--- src/rtl/hex2ascii_stream.sv ---
// Hex word to ASCII character stream, MSB nibble first, valid/ready on both sides.
// Optional "0x" prefix when HEX2ASCII_STREAM_PREFIX_EN is defined.
//
// state   | meaning
// --------+-----------------------------------------------
// IDLE    | waiting for a word, hex_ready_o high
// PREFIX0 | presenting '0' of the "0x" prefix (macro only)
// PREFIX1 | presenting 'x' of the "0x" prefix (macro only)
// DIGIT   | presenting the nibble selected by cnt_q
// TERM0   | presenting space or CR
// TERM1   | presenting LF (TERM_MODE=2 only)
module hex2ascii_stream #(
  parameter int NUM_DIGITS = 4,
  parameter int TERM_MODE  = 2
) (
  input  logic                    clk_i,
  input  logic                    rst_ni,
  input  logic                    hex_valid_i,
  output logic                    hex_ready_o,
  input  logic [NUM_DIGITS*4-1:0] hex_data_i,
  input  logic                    lower_i,
  input  logic                    lzs_i,
  output logic                    busy_o,
  output logic                    ascii_valid_o,
  input  logic                    ascii_ready_i,
  output logic [7:0]              ascii_data_o,
  output logic                    ascii_last_o
);

  localparam int CW = (NUM_DIGITS > 1) ? $clog2(NUM_DIGITS) : 1;
  localparam logic [CW-1:0] CNT_LAST = CW'(NUM_DIGITS - 1);

`ifdef HEX2ASCII_STREAM_PREFIX_EN
  typedef enum logic [2:0] {
    IDLE    = 3'd0,
    PREFIX0 = 3'd1,
    PREFIX1 = 3'd2,
    DIGIT   = 3'd3,
    TERM0   = 3'd4,
    TERM1   = 3'd5
  } state_t;
`else
  typedef enum logic [2:0] {
    IDLE  = 3'd0,
    DIGIT = 3'd3,
    TERM0 = 3'd4,
    TERM1 = 3'd5
  } state_t;
`endif

  state_t                  state_q, state_d;
  logic [NUM_DIGITS*4-1:0] word_q, word_d;
  logic                    lower_q, lower_d;
  logic [CW-1:0]           cnt_q, cnt_d;
  logic [CW-1:0]           lead;
  logic [3:0]              nib;
  logic                    out_hs;

  // Index of the most significant nonzero nibble; all-zero words land on the last digit.
  always_comb begin
    lead = CNT_LAST;
    for (int i = NUM_DIGITS - 1; i >= 0; i--) begin
      if (hex_data_i[(NUM_DIGITS-1-i)*4 +: 4] != 4'h0) lead = CW'(i);
    end
  end

  always_comb begin
    nib = 4'h0;
    for (int i = 0; i < NUM_DIGITS; i++) begin
      if (cnt_q == CW'(NUM_DIGITS - 1 - i)) nib = word_q[i*4 +: 4];
    end
  end

  assign out_hs        = ascii_valid_o & ascii_ready_i;
  assign hex_ready_o   = (state_q == IDLE);
  assign busy_o        = (state_q != IDLE);
  assign ascii_valid_o = (state_q != IDLE);

  always_comb begin
    state_d = state_q;
    word_d  = word_q;
    lower_d = lower_q;
    cnt_d   = cnt_q;
    case (state_q)
      IDLE: begin
        if (hex_valid_i) begin
          word_d  = hex_data_i;
          lower_d = lower_i;
          cnt_d   = lzs_i ? lead : '0;
`ifdef HEX2ASCII_STREAM_PREFIX_EN
          state_d = PREFIX0;
`else
          state_d = DIGIT;
`endif
        end
      end
`ifdef HEX2ASCII_STREAM_PREFIX_EN
      PREFIX0: if (out_hs) state_d = PREFIX1;
      PREFIX1: if (out_hs) state_d = DIGIT;
`endif
      DIGIT: begin
        if (out_hs) begin
          if (cnt_q == CNT_LAST) begin
            cnt_d   = '0;
            state_d = (TERM_MODE == 0) ? IDLE : TERM0;
          end else begin
            cnt_d = cnt_q + CW'(1);
          end
        end
      end
      TERM0: if (out_hs) state_d = (TERM_MODE == 2) ? TERM1 : IDLE;
      TERM1: if (out_hs) state_d = IDLE;
      default: state_d = IDLE;
    endcase
  end

  always_ff @(posedge clk_i or negedge rst_ni) begin
    if (!rst_ni) begin
      state_q <= IDLE;
      word_q  <= '0;
      lower_q <= 1'b0;
      cnt_q   <= '0;
    end else begin
      state_q <= state_d;
      word_q  <= word_d;
      lower_q <= lower_d;
      cnt_q   <= cnt_d;
    end
  end

  // Output byte is a pure function of registered state, so it holds while stalled.
  always_comb begin
    ascii_data_o = 8'h00;
    ascii_last_o = 1'b0;
    case (state_q)
`ifdef HEX2ASCII_STREAM_PREFIX_EN
      PREFIX0: ascii_data_o = 8'h30;
      PREFIX1: ascii_data_o = 8'h78;
`endif
      DIGIT: begin
        if (nib < 4'd10) ascii_data_o = 8'h30 + {4'h0, nib};
        else             ascii_data_o = (lower_q ? 8'h57 : 8'h37) + {4'h0, nib};
        ascii_last_o = (TERM_MODE == 0) && (cnt_q == CNT_LAST);
      end
      TERM0: begin
        ascii_data_o = (TERM_MODE == 2) ? 8'h0D : 8'h20;
        ascii_last_o = (TERM_MODE == 1);
      end
      TERM1: begin
        ascii_data_o = 8'h0A;
        ascii_last_o = 1'b1;
      end
      default: ;
    endcase
  end

endmodule

--- config.mk ---
export PLATFORM = ihp-sg13g2
export DESIGN_NAME = hex2ascii_stream
export DESIGN_NICKNAME = d
export VERILOG_FILES = /design/src/rtl/hex2ascii_stream.sv
export SDC_FILE = /design/constraint.sdc
export NUM_CORES = 1
export LEC_CHECK = 0
export ABC_AREA = 1
export BUFFER_PORTS_ARGS = -buffer_cell sg13g2_buf_2
export CAP_MARGIN = 20
export CORE_MARGIN = 20
export CORE_UTILIZATION = 58
export CTS_BUF_LIST = sg13g2_buf_16
export DETAILED_ROUTE_END_ITERATION = 7
export PLACE_DENSITY = 0.87
export SYNTH_ARGS = -nofsm -noshare
export SYNTH_HDL_FRONTEND = slang
export SYNTH_SLANG_ARGS = --single-unit
--- constraint.sdc ---
create_clock -name clk_i -period 3 [get_ports clk_i]
set_clock_uncertainty 0.15 [all_clocks]
set_input_delay 0.6 -clock clk_i [delete_from_list [all_inputs] [get_ports clk_i]]
set_output_delay 0.6 -clock clk_i [all_outputs]
set_load 0.05 [all_outputs]
# ---- Word-level counts from Yosys, hierarchy flattened
# Index checks and enable logic that the tools add are counted.
dict set report word_totals {
  ff_bits 22
  input_bits 22
  out_inout_bits 12
  word_cells 52
}
dict set report classes {
  addsub 3
  order_cmp 1
  n_eq_ne 11
  n_mux 22
  n_bitwise 1
  reduce_logical 10
}
# operator n
set ops {}
lappend ops {{8-bit one-hot mux with 3 select lines} 1}
lappend ops {{4-bit 2-to-1 mux} 4}
lappend ops {{3-bit 2-to-1 mux} 5}
lappend ops {{2-bit 2-to-1 mux} 6}
lappend ops {{3-bit one-hot mux with 4 select lines} 1}
lappend ops {{4-bit nonzero test} 3}
lappend ops {{2-bit inequality test (second input constant)} 5}
lappend ops {{7-bit by 4-bit adder with 8-bit output} 1}
lappend ops {{8-bit 2-to-1 mux} 1}
lappend ops {{6-bit by 4-bit adder with 7-bit output (first input constant)} 1}
lappend ops {{7-bit 2-to-1 mux} 1}
lappend ops {{3-bit equality test (second input constant)} 2}
lappend ops {{5-bit AND reduction} 1}
lappend ops {{2-bit equality test (second input constant)} 2}
lappend ops {{4-bit < comparator (second input constant)} 1}
lappend ops {{2-bit one-hot mux with 2 select lines} 1}
lappend ops {{3-bit by 2-bit equality test with 1-bit output (second input constant)} 1}
lappend ops {{3-bit zero test} 1}
lappend ops {{3-bit AND reduction} 1}
lappend ops {{3-bit nonzero test} 1}
lappend ops {{2-bit by 1-bit adder with 2-bit output (second input constant)} 1}
lappend ops {{2-bit by 1-bit equality test with 1-bit output (second input constant)} 1}
lappend ops {{2-bit zero test} 1}
lappend ops {{1-bit 2-to-1 mux} 2}
lappend ops {{3 further kinds} 3}

# ---- Longest topological paths before layout
# Gate-level depths: netlist (run 1).
dict set report logic_depth {
  word_depth 8
  mapped_depth 10
  depth_no_buf 10
}

# ---- Worst setup path after synthesis (run 1)
# No wires, ideal clock.
dict set report synth_timing {
  path_type {register to output}
  from {register state_q[0]}
  to {output busy_o}
  arrival_ns 1.117
  t_required_ns 2.250
  setup_slack_ns 1.133
  stages_incl_launch_ff 4
  n_path_buf 1
  cell_sequence {dfrbpq_1 -> nor3_2 -> inv_1 -> buf_1}
}
dict set report synth_via {
  elab_chain_len 1
}
# element line_no
set synth_lines {}
lappend synth_lines {{start, declared} 51} ;# state_t state_q, state_d;
lappend synth_lines {{start signal, assigned} 124} ;# state_q <= state_d;
lappend synth_lines {{3-bit nonzero test} -}
lappend synth_lines {{end, declared} 23} ;# output logic busy_o,
# Every way passes these cells.

# ---- Final worst setup path (run 1)
dict set report layout_timing {
  from {register cnt_q[0]}
  to {output ascii_data_o[0]}
}
dict set report layout_via {
  elab_chain_len 8
  word_cells_on_any_way 13
  cone_classes {2 x add/sub; 1 x order compare; 3 x eq/ne; 6 x mux; 1 x reduce/logical}
}
# element line_no
set layout_lines {}
lappend layout_lines {{start, declared} 54} ;# logic [CW-1:0] cnt_q, cnt_d;
lappend layout_lines {{start signal, assigned} 127} ;# cnt_q <= cnt_d;
lappend layout_lines {{2-bit equality test} 70} ;# if (cnt_q == CW'(NUM_DIGITS - 1 - i)) nib = word_q[i*4 +: 4];
lappend layout_lines {{4-bit 2-to-1 mux (3 in series)} 70}
lappend layout_lines {{4-bit 2-to-1 mux (*)} 70}
lappend layout_lines {{7-bit by 4-bit adder with 8-bit output, or another cell as far along} 142} ;# else ascii_data_o = (lower_q ? 8'h57 : 8'h37) + {4'h0, nib};
lappend layout_lines {{8-bit 2-to-1 mux (*)} 141} ;# if (nib < 4'd10) ascii_data_o = 8'h30 + {4'h0, nib};
lappend layout_lines {{8-bit one-hot mux with 3 select lines (*)} 135} ;# case (state_q)
lappend layout_lines {{end, declared} 26} ;# output logic [7:0] ascii_data_o,
# Mark *: on every way between the ends. The rest lies on a longest branch, timed or not.

==> impl_summary.log, run 1 <==
[metrics] arrival time of data at the critical path endpoint: 1.40 ns
[metrics] fraction of final layout cells with drive strength greater than 1: 23.4%
[metrics] max-fanout violation count: 0
[metrics] First DRT Iteration DRCs: 167
[metrics] post-route ant nets: 0
[metrics] cts bufs inserted: 5
[metrics] cells taking the most area after synthesis: sg13g2_dfrbpq_1 47%, sg13g2_nand2_1 10%, sg13g2_mux2_1 7.9%
[metrics] Floorplan Core Area: 3540 sq um
[metrics] area leader, netlist: sg13g2_dfrbpq_1
[metrics] endpoint of the worst setup timing path: ascii_data_o[0]
[metrics] sequential cell area in the final layout: 1080 sq um
[metrics] area of the multi-input gates: 1020 sq um
[metrics] headroom to the max-slew limit: 89.6%
[metrics] total power draw: 1.55 mW
[metrics] r2r worst-path depth: 8
[metrics] reported max-cap violation count: 0
[metrics] worst-case register-to-register setup slack: 1.78 ns
[metrics] synthesis warning total: 1
[metrics] inserted tap cell count: 0
[metrics] beginning of the critical path: cnt_q[0]
[metrics] startpoint of the most critical register-to-register path: state_q[0]
[metrics] number of antenna violations at the first check in global routing: 0
[metrics] wire length of the first global-routing pass: 7290 microns
[metrics] CP Max Fanout: 7
[metrics] Total Nets Final: 219
[metrics] Gates resized, CTS repair: 0
[metrics] final period utilization: 71.8%
[metrics] Hold Violations, Final: 0
[metrics] path type of the worst min-delay path: flip-flop to flip-flop
[metrics] vertical die dimension: 103 microns
[metrics] element type at the critical path end: output port
[metrics] input/output buffers: 32
[metrics] outcome: finished clean
[metrics] hold bufs inserted after CTS: 0
[metrics] number of filler cells placed in the layout: 148
[metrics] Post-Place Worst Slack: 1.02 ns
[metrics] number of top-level design ports: 34
[metrics] summed negative setup slack over all endpoints: 0 ns
[metrics] cell types with the highest counts after synthesis: 32 x sg13g2_nand2_1, 22 x sg13g2_dfrbpq_1, 20 x sg13g2_nor2_1, 17 x sg13g2_inv_1, 13 x sg13g2_nand3_1
[metrics] utilization after layout: 78.8%
[metrics] type of the worst setup path: flip-flop to output port
[metrics] measured slew at the worst slew-check pin: 0.261 ns
[metrics] number of pins with negative max-slew slack in the final report: 0
[metrics] most frequently used cell type in the post-synthesis netlist: sg13g2_nand2_1
[metrics] static leakage power: 69.2 nW
[metrics] buffers from clock root to sink, at most: 2
[metrics] DP HPWL: 3670 microns
[metrics] Worst Path Required: 2.25 ns
[metrics] diode count: 0
[metrics] number of instances in the synthesized netlist: 157
[metrics] total power per unit cell area: 555 nW/um^2
[metrics] Final Routed Wirelength: 4530 microns
[metrics] growth of design area from synthesis to finish: 21.5%
[metrics] post-layout minimum cycle time: 2.15 ns
[metrics] post-synthesis register bit count: 22
[metrics] CTS H-tree lvls: 2
[metrics] area share of the leading cell type in the synthesized netlist: 47.0%
[metrics] synthesized area: 2300 sq um
[metrics] gpl congestion: 0.540
[metrics] number of vias per cell: 5.88
[metrics] PnR worst setup slack: 0.845 ns
[metrics] area of the die: 10600 sq um
[metrics] # rows: 15
[metrics] CTS tree: done
[metrics] via count of the routed design: 1158
[metrics] Max VDD drop: 0.00636 V
[metrics] DRC viols: 0
[metrics] fraction of the yosys area taken by sequential cells: 47.0%
[metrics] setup violation total in the final timing report: 0
[metrics] clock transition at the registers of the reported paths: 0.02 ns
[metrics] Avg Cell Area, Syn: 14.6 sq um
[metrics] total global-route track usage: 6.35%
[metrics] die extent in x: 103 microns
[metrics] synth unique cells: 23
[metrics] pin count of the biggest net entering global routing: 9
[metrics] post-route standard cell area excluding fillers: 2790 sq um
[metrics] post-DR wirelength/cell: 23.0 microns
[metrics] highest achievable clock rate: 464 MHz
[metrics] Initial Utilization: 64.9%
[metrics] number of global-route vias before repair: 1177
[metrics] worst r2r dst: cnt_q[1]
[metrics] post-CTS setup buffers: 0
[metrics] Post-Syn Nets: 179
[metrics] total congestion overflow: 0
[metrics] area after detailed placement: 2550 sq um
[metrics] setup repair after global routing missed its margin: false
[metrics] Top FF cell, synth: sg13g2_dfrbpq_1
[metrics] clock latency on the worst-skew pair: 0.13 ns
[metrics] clock sink total: 22
[metrics] First-pass DRT Iterations: 4
[metrics] CTS Root Cell: sg13g2_buf_16
[metrics] kind of start point of the critical path: flip-flop
-- power breakdown --
group / internal (mW) / total (mW) / switching, mW
combinational: 0.198 / 0.555 / 0.357
sequential: 0.593 / 0.660 / 0.0664
clock: 0.244 / 0.333 / 0.0891
-- state kept, by name (all words and copies together), names as in the netlist --
name / flops
word_q: 16
state_q: 3
cnt_q: 2
lower_q: 1
-- placed cells by master (no fill, tap or decap), types with 5 or more instances in the layout --
master,count
sg13g2_nor2_1,20
sg13g2_nand2_1,32
sg13g2_buf_1,7
sg13g2_mux2_1,10
sg13g2_a21oi_1,8
sg13g2_nand3_1,13
sg13g2_buf_16,5
sg13g2_dfrbpq_1,22
sg13g2_inv_1,19
sg13g2_buf_2,32
sg13g2_o21ai_1,8
-- layer usage --
metal	track usage (%)	vias to the layer above	wire, microns
Metal5	0	-	0
Metal4	0.0909	0	142
Metal3	9.74	36	2030
Metal2	16.5	520	2370
Metal1	-	602	-
-- worst max-delay path: stages (launching register included) --
cell and delay [ns]:
sg13g2_dfrbpq_1 0.25, sg13g2_buf_1 0.18, sg13g2_inv_1 0.11, sg13g2_nand3_1 0.06, sg13g2_nand2_1 0.05, sg13g2_nor2_1 0.12
sg13g2_nand2_2 0.10, sg13g2_nand2_1 0.08, sg13g2_nand2_1 0.06, sg13g2_a21oi_1 0.09, sg13g2_buf_2 0.17
-- cell families (layout without fill, tap and decap cells) --
group	after synthesis	count (layout)	share of synthesized area [%]
buf+inv	25	65	8.38
flops	22	22	47.0
other cells	1	1	0.316
compound gates	18	18	7.35
mux	10	10	7.91
simple gates	81	81	29.1
-- layout make-up --
type                       count  share of cell area, %
sequential                    22                   38.6
multi-input combinational    109                   36.5
timing repair buffer          39                   12.2
clock buffer                   5                   8.13
inverter                      19                   3.84
clock inverter                 2                  0.390
tie                            1                  0.260
-- metrics by stage --
stage | hold WS, ns | instances
2_1_floorplan | 0.118 | 157
4_1_cts | 0.147 | 197
3_5_place_dp | 0.141 | 190
5_1_grt | 0.165 | 197
6_report | 0.145 | 197
3_3_place_gp | 0.134 | 190
-- how the worst min path moves through the flow --
stage	start	to	slack [ns]	cells past startpoint
2_1_floorplan	word_q[12]	word_q[12]	0.12	2
3_3_place_gp	word_q[5]	word_q[5]	0.13	2
3_5_place_dp	word_q[5]	word_q[5]	0.14	2
4_1_cts	word_q[5]	word_q[5]	0.15	2
5_1_grt	word_q[5]	word_q[5]	0.16	2
6_report	word_q[5]	word_q[5]	0.14	2
Note: power is estimated with default switching activity, not from simulation.
==> run 2: changes to the inputs <==
Settings changed: CORE_UTILIZATION 58 to 48, PLACE_DENSITY 0.87 to 0.76.
Clock period 3 ns to 1.98 ns, I/O delays scaled along.
==> impl_summary.log, run 2 (synthesis gave the netlist of run 1 again) <==
[metrics] Largest register FFs: 16 (unchanged)
[metrics] setup violation total in the final timing report: 0 (unchanged)
[metrics] Hold Violations, Final: 0 (unchanged)
[metrics] beginning of the critical path: cnt_q[1] (was cnt_q[0])
[metrics] post-route ant nets: 0 (unchanged)
[metrics] total power per unit cell area: 836 nW/um^2 (was 555 nW/um^2)
[metrics] leading cell types in the layout, fill and taps excluded: 32 x sg13g2_nand2_1, 32 x sg13g2_buf_2, 22 x sg13g2_dfrbpq_1 (unchanged)
[metrics] hold bufs inserted after CTS: 0 (unchanged)
[metrics] registers with the most flip-flops: word_q: 16 flops, state_q: 3 flops, cnt_q: 2 flops (unchanged)
[metrics] PnR worst setup slack: 0.158 ns (was 0.845 ns)
[metrics] Post-Place Worst Slack: 0.326 ns (was 1.02 ns)
[metrics] clock transition at the registers of the reported paths: 0.02 ns (about the same)
[metrics] number of top-level design ports: 34 (unchanged)
[metrics] buffers from clock root to sink, at most: 2 (unchanged)
[metrics] Total Nets Final: 220 (was 219)
[metrics] via count of the routed design: 1115 (was 1158)
[metrics] DP HPWL: 3760 microns (was 3670 microns)
[metrics] total global-route track usage: 5.59% (was 6.35%)
[metrics] post-CTS setup buffers: 0 (unchanged)
[metrics] wire length of the first global-routing pass: 7470 microns (was 7290 microns)
[metrics] outcome: finished clean (unchanged)
[metrics] total congestion overflow: 0 (unchanged)
[metrics] number of vias per cell: 5.63 (was 5.88)
[metrics] area of the die: 11900 sq um (was 10600 sq um)
[metrics] First-pass DRT Iterations: 4 (unchanged)
[metrics] gpl congestion: 0.553 (was 0.540)
[metrics] static leakage power: 118 nW (was 69.2 nW)
[metrics] diode count: 0 (unchanged)
[metrics] kind of start point of the critical path: flip-flop (unchanged)
[metrics] vertical die dimension: 109 microns (was 103 microns)
[metrics] path type of the worst min-delay path: flip-flop to flip-flop (unchanged)
[metrics] die extent in x: 109 microns (was 103 microns)
[metrics] Max VDD drop: 0.00474 V (was 0.00636 V)
[metrics] final period utilization: 92.0%
[metrics] setup repair after global routing missed its margin: false (unchanged)
[metrics] part of the power in registers: 42.4% (was 42.6%)
[metrics] inserted tap cell count: 0 (unchanged)
[metrics] Worst Path Required: 1.43 ns (was 2.25 ns)
[metrics] post-DR wirelength/cell: 23.0 microns (about the same)
[metrics] Initial Utilization: 52.0% (was 64.9%)
[metrics] max-fanout violation count: 0 (unchanged)
[metrics] reported max-cap violation count: 0 (unchanged)
[metrics] input/output buffers: 32 (unchanged)
[metrics] Sw Ratio: 32.8% (was 33.1%)
[metrics] number of filler cells placed in the layout: 234 (was 148)
[metrics] element type at the critical path end: output port (unchanged)
[metrics] CTS H-tree lvls: 2 (unchanged)
[metrics] summed negative setup slack over all endpoints: 0 ns (unchanged)
[metrics] CTS Root Cell: sg13g2_buf_16 (unchanged)
[metrics] Pint: 1.57 mW (was 1.04 mW)
[metrics] pin count of the biggest net entering global routing: 9 (unchanged)
[metrics] Final Routed Wirelength: 4550 microns (was 4530 microns)
[metrics] number of antenna violations at the first check in global routing: 0 (unchanged)
[metrics] Gate power share: 35.9% (was 35.8%)
[metrics] First DRT Iteration DRCs: 81 (was 167)
[metrics] fraction of power consumed by the clock network: 21.7% (was 21.5%)
[metrics] # rows: 17 (was 15)
[metrics] cts bufs inserted: 5 (unchanged)
[metrics] CP Max Fanout: 6 (was 7)
[metrics] net load switching power: 0.766 mW (was 0.512 mW)
[metrics] clock latency on the worst-skew pair: 0.13 ns (about the same)
[metrics] CTS tree: done (unchanged)
[metrics] arrival time of data at the critical path endpoint: 1.28 ns (was 1.40 ns)
[metrics] origin of the worst min-delay path: word_q[6] (was word_q[5])
[metrics] largest reg by FF count: word_q (unchanged)
[metrics] Floorplan Core Area: 4410 sq um (was 3540 sq um)
[metrics] utilization after layout: 63.4% (was 78.8%)
[metrics] type of the worst setup path: flip-flop to output port (unchanged)
[metrics] DRC viols: 0 (unchanged)
[metrics] post-layout minimum cycle time: 1.82 ns
[metrics] fraction of final layout cells with drive strength greater than 1: 23.2% (was 23.4%)
[metrics] post-route standard cell area excluding fillers: 2800 sq um (was 2790 sq um)
[metrics] growth of design area from synthesis to finish: 21.8% (was 21.5%)
[metrics] area after detailed placement: 2560 sq um (was 2550 sq um)
[metrics] headroom to the max-slew limit: 89.1% (was 89.6%)
[metrics] number of pins with negative max-slew slack in the final report: 0 (unchanged)
[metrics] clock sink total: 22 (unchanged)
[metrics] number of global-route vias before repair: 1221 (was 1177)
[metrics] highest achievable clock rate: 549 MHz
[metrics] startpoint of the most critical register-to-register path: state_q[0] (unchanged)
[metrics] measured slew at the worst slew-check pin: 0.274 ns (was 0.261 ns)
[metrics] Gates resized, CTS repair: 0 (unchanged)
==> run 2: cell types whose count changed in the layout (fill, tap and decap cells not counted), sizes merged <==
cell,previous run,this run
buf,44,45
==> run 2: worst paths after layout <==
check	to	slack, ns	cells past startpoint
hold / removal	word_q[6]	0.14	2
setup reg to reg	cnt_q[1]	0.74	8
setup / recovery	ascii_data_o[0]	0.16	9
max in group asynchronous	word_q[2]	1.02	2
min in group asynchronous	cnt_q[1]	0.37	1
hold reg to reg	word_q[6]	0.14	2
==> run 2: per-stage QoR <==
step	instances	total power, mW	hold WS (ns)
after floorplan	157	1.65	0.118
after CTS	198	2.35	0.142
after global placement	191	1.80	0.131
final	198	2.34	0.139
after global routing	198	2.47	0.155
after detailed placement	191	1.83	0.135
==> run 2: power by group through the flow <==
stage	Clock (mW)	Combinational, mW	Sequential [mW]
floorplan	0	0.687	0.961
global placement	0	0.810	0.993
detailed placement	0	0.836	0.997
CTS	0.511	0.844	0.993
global route	0.527	0.934	1.01
finish	0.506	0.840	0.991
==> run 2: routing by layer <==
| metal | GRT usage, % | routed length [microns] |
|---|---|---|
| Metal4 | 0 | 92 |
| Metal5 | 0 | 0 |
| Metal3 | 7.94 | 1950 |
| Metal2 | 15.4 | 2510 |
==> run 2: critical path, cell delays in order, from the launching register on <==
cell,delay [ns]
sg13g2_dfrbpq_1,0.22
sg13g2_buf_1,0.14
sg13g2_nand3_1,0.07
sg13g2_nand2_1,0.07
sg13g2_nor2_1,0.13
sg13g2_nand2_2,0.10
sg13g2_nand2_1,0.09
sg13g2_nand2_1,0.06
sg13g2_a21oi_1,0.09
sg13g2_buf_2,0.16
==> run 2: area by class of cell <==
| cell class | count | area, sq um | area share, % |
|---|---|---|---|
| Sequential cell | 22 | 1080 | 38.5 |
| Tie cell | 1 | 7.26 | 0.260 |
| Inverter | 19 | 107 | 3.83 |
| Clock inverter | 2 | 10.9 | 0.389 |
| Timing Repair Buffer | 40 | 348 | 12.5 |
| Multi-Input combinational cell | 109 | 1020 | 36.4 |
| Clock buffer | 5 | 227 | 8.11 |
==> run 3: changes to the inputs <==
Settings changed: ABC_AREA 1 to default, PLACE_DENSITY 0.76 to 0.77.
==> impl_summary.log, run 3 <==
[metrics] element type at the critical path end: output port (unchanged)
[metrics] number of instances in the synthesized netlist: 111 (was 157)
[metrics] measured slew at the worst slew-check pin: 0.239 ns (was 0.274 ns)
[metrics] origin of the worst min-delay path: word_q[4] (was word_q[6])
[metrics] post-DR wirelength/cell: 27.6 microns (was 23.0 microns)
[metrics] post-synthesis register bit count: 22 (unchanged)
[metrics] Total Nets Final: 170 (was 220)
[metrics] cts bufs inserted: 5 (unchanged)
[metrics] Final Routed Wirelength: 4090 microns (was 4550 microns)
[metrics] headroom to the max-slew limit: 90.5% (was 89.1%)
[metrics] beginning of the critical path: cnt_q[0] (was cnt_q[1])
[metrics] gpl congestion: 0.520 (was 0.553)
[metrics] setup repair after global routing missed its margin: false (unchanged)
[metrics] total global-route track usage: 5.46% (was 5.59%)
[metrics] clock latency on the worst-skew pair: 0.13 ns (about the same)
[metrics] input/output buffers: 32 (unchanged)
[metrics] final period utilization: 96.3% (was 92.0%)
[metrics] synthesis warning total: 1 (unchanged)
[metrics] multiplexer share of the synthesized area: 21.3% (was 7.91%)
[metrics] fraction of power consumed by the clock network: 22.4% (was 21.7%)
[metrics] kind of start point of the critical path: flip-flop (unchanged)
[metrics] cell types with the highest counts after synthesis: 22 x sg13g2_dfrbpq_1, 17 x sg13g2_mux2_1, 14 x sg13g2_nand2_1, 9 x sg13g2_nor2_1, 7 x sg13g2_o21ai_1 (was 32 x sg13g2_nand2_1, 22 x sg13g2_dfrbpq_1, 20 x sg13g2_nor2_1, 17 x sg13g2_inv_1, 13 x sg13g2_nand3_1)
[metrics] Post-Syn Nets: 133 (was 179)
[metrics] Largest register FFs: 16 (unchanged)
[metrics] sequential cell area in the final layout: 1080 sq um (unchanged)
[metrics] DP HPWL: 3380 microns (was 3760 microns)
[metrics] area of the multi-input gates: 973 sq um (was 1020 sq um)
[metrics] CP max-delay cell: sg13g2_mux4_1 (was sg13g2_dfrbpq_1)
[metrics] growth of design area from synthesis to finish: 21.5% (was 21.8%)
[metrics] area after detailed placement: 2400 sq um (was 2560 sq um)
[metrics] inserted tap cell count: 0 (unchanged)
[metrics] Top Family by Delay on Critical Path: multiplexers (was simple AND/OR/NAND/NOR gates)
[metrics] max-fanout violation count: 0 (unchanged)
[metrics] post-layout minimum cycle time: 1.91 ns (was 1.82 ns)
[metrics] diode count: 0 (unchanged)
[metrics] post-route standard cell area excluding fillers: 2630 sq um (was 2800 sq um)
[metrics] most frequently used cell type in the post-synthesis netlist: sg13g2_dfrbpq_1 (was sg13g2_nand2_1)
[metrics] net load switching power: 0.625 mW (was 0.766 mW)
[metrics] # rows: 17 (unchanged)
[metrics] Hold Violations, Final: 0 (unchanged)
[metrics] setup violation total in the final timing report: 0 (unchanged)
[metrics] Initial Utilization: 50.5% (was 52.0%)
[metrics] fraction of final layout cells with drive strength greater than 1: 25.7% (was 23.2%)
[metrics] number of antenna violations at the first check in global routing: 0 (unchanged)
[metrics] fraction of the yosys area taken by sequential cells: 49.7% (was 47.0%)
[metrics] via count of the routed design: 913 (was 1115)
[metrics] startpoint of the most critical register-to-register path: state_q[2] (was state_q[0])
[metrics] Worst Path Required: 1.43 ns (about the same)
[metrics] number of top-level design ports: 34 (unchanged)
[metrics] Max VDD drop: 0.00548 V (was 0.00474 V)
[metrics] Gates resized, CTS repair: 0 (unchanged)
[metrics] Floorplan Core Area: 4290 sq um (was 4410 sq um)
[metrics] area leader, netlist: sg13g2_dfrbpq_1 (unchanged)
[metrics] First-pass DRT Iterations: 4 (unchanged)
[metrics] path type of the worst min-delay path: flip-flop to flip-flop (unchanged)
[metrics] number of vias per cell: 6.17 (was 5.63)
[metrics] clock transition at the registers of the reported paths: 0.02 ns (about the same)
[metrics] CTS tree: done (unchanged)
[metrics] Avg Cell Area, Syn: 19.5 sq um (was 14.6 sq um)
[metrics] CTS Root Cell: sg13g2_buf_16 (unchanged)
[metrics] First DRT Iteration DRCs: 46 (was 81)
[metrics] buffers from clock root to sink, at most: 2 (unchanged)
[metrics] DRC viols: 0 (unchanged)
[metrics] total congestion overflow: 0 (unchanged)
[metrics] number of global-route vias before repair: 973 (was 1221)
[metrics] number of pins with negative max-slew slack in the final report: 0 (unchanged)
[metrics] highest achievable clock rate: 524 MHz (was 549 MHz)
[metrics] compound-cell area share of the yosys netlist: 5.27% (was 7.35%)
[metrics] registers with the most flip-flops: word_q: 16 flops, state_q: 3 flops, cnt_q: 2 flops (unchanged)
[metrics] summed negative setup slack over all endpoints: 0 ns (unchanged)
[metrics] combinational family with the most area after synthesis: multiplexers (was simple AND/OR/NAND/NOR gates)
[metrics] Crit path buffers/inverters: 1 (was 2)
[metrics] most numerous cell on the critical path: sg13g2_o21ai_1 (was sg13g2_nand2_1)
[metrics] total power draw: 2.25 mW (was 2.34 mW)
[metrics] pin count of the biggest net entering global routing: 9 (unchanged)
[metrics] cells taking the most area after synthesis: sg13g2_dfrbpq_1 50%, sg13g2_mux2_1 14%, sg13g2_mux4_1 7.0% (was sg13g2_dfrbpq_1 47%, sg13g2_nand2_1 10%, sg13g2_mux2_1 7.9%)
[metrics] part of the power in registers: 45.4% (was 42.4%)
[metrics] type of the worst setup path: flip-flop to output port (unchanged)
[metrics] Sw Ratio: 27.8% (was 32.8%)
[metrics] area share of the leading cell type in the synthesized netlist: 49.7% (was 47.0%)
[metrics] XOR/XNOR share of the synthesized area: 0.670% (was 0%)
[metrics] hold bufs inserted after CTS: 0 (unchanged)
[metrics] area of the die: 11500 sq um (was 11900 sq um)
[metrics] largest reg by FF count: word_q (unchanged)
[metrics] static leakage power: 122 nW (was 118 nW)
[metrics] Cell Chain, Critical Path: mux4_1 > o21ai_1 > xor2_1 > o21ai_1 > buf_2 (was buf_1 > nand3_1 > nand2_1 > nor2_1 > nand2_2 > nand2_1 > nand2_1 > a21oi_1 > buf_2)
[metrics] synth unique cells: 24 (was 23)
[metrics] Pint: 1.62 mW (was 1.57 mW)
[metrics] clock sink total: 22 (unchanged)
[metrics] vertical die dimension: 107 microns (was 109 microns)
[metrics] outcome: finished clean (unchanged)
[metrics] Top FF cell, synth: sg13g2_dfrbpq_1 (unchanged)
[metrics] die extent in x: 107 microns (was 109 microns)
[metrics] max incr delay on CP: 0.33 ns (was 0.22 ns)
[metrics] number of filler cells placed in the layout: 222 (was 234)
[metrics] wire length of the first global-routing pass: 6470 microns (was 7470 microns)
[metrics] post-CTS setup buffers: 0 (unchanged)
[metrics] Gate power share: 32.2% (was 35.9%)
[metrics] CTS H-tree lvls: 2 (unchanged)
[metrics] reported max-cap violation count: 0 (unchanged)
[metrics] commonest non-fill, non-tap cell in the layout: sg13g2_buf_2
[metrics] post-route ant nets: 0 (unchanged)
[metrics] leading cell types in the layout, fill and taps excluded: 32 x sg13g2_buf_2, 22 x sg13g2_dfrbpq_1, 17 x sg13g2_mux2_1 (was 32 x sg13g2_nand2_1, 32 x sg13g2_buf_2, 22 x sg13g2_dfrbpq_1)
[metrics] total power per unit cell area: 854 nW/um^2 (was 836 nW/um^2)
[metrics] arrival time of data at the critical path endpoint: 1.36 ns (was 1.28 ns)
[metrics] CP Max Fanout: 8 (was 6)
[metrics] synthesized area: 2170 sq um (was 2300 sq um)
[metrics] area fraction in and, or, nand and nor cells after synthesis: 17.3% (was 29.1%)
run 3: metal layers:
layer	up-vias	wire length, microns	GRT usage, %
Metal1	477	-	-
Metal2	426	2210	13.8
Metal3	10	1830	8.72
Metal4	0	44	0
Metal5	-	0	0
run 3: kinds of logic after synthesis:
kind of cell | count (synthesis)
other | 1
and+or+nand+nor | 45
xor gates and xnor gates | 1
DFF | 22
AOI/OAI and AO/OA | 12
buffers and inverters | 9
muxes | 21
run 3: area by class of cell:
| cell class | instances | share of cell area (%) |
|---|---|---|
| clock inverters | 2 | 0.414 |
| flip-flops and latches | 22 | 40.9 |
| tie cells | 1 | 0.276 |
| inverters | 2 | 0.414 |
| clock buffers | 5 | 8.61 |
| multi-input cells | 79 | 36.9 |
| repair buffers | 37 | 12.4 |
run 3: per-stage QoR:
stage	instances	utilization, %	hold WS [ns]	setup WS, ns
4_1_cts	148	61.4	0.167	0.0812
2_1_floorplan	111	-	0.149	0.216
3_5_place_dp	141	55.9	0.161	0.237
3_3_place_gp	141	55.9	0.161	0.281
6_report	148	61.4	0.164	0.0730
5_1_grt	148	61.4	0.181	0.00647
run 3: worst paths after layout:
| kind | end | slack, ns | depth (start not counted) |
|---|---|---|---|
| worst max-delay path | ascii_data_o[0] | 0.07 | 5 |
| worst min-delay path | word_q[4] | 0.16 | 1 |
| worst max register to register | word_q[12] | 0.63 | 5 |
| worst min register to register | word_q[4] | 0.16 | 1 |
| max in group asynchronous | state_q[2] | 1.02 | 2 |
| min in group asynchronous | cnt_q[0] | 0.36 | 1 |
run 3: power groups by stage:
stage	logic (mW)	registers, mW	clock network, mW
floorplan	0.663	0.958	0
global placement	0.698	1.03	0
detailed placement	0.722	1.03	0
CTS	0.724	1.02	0.510
global route	0.779	1.04	0.530
finish	0.724	1.02	0.503
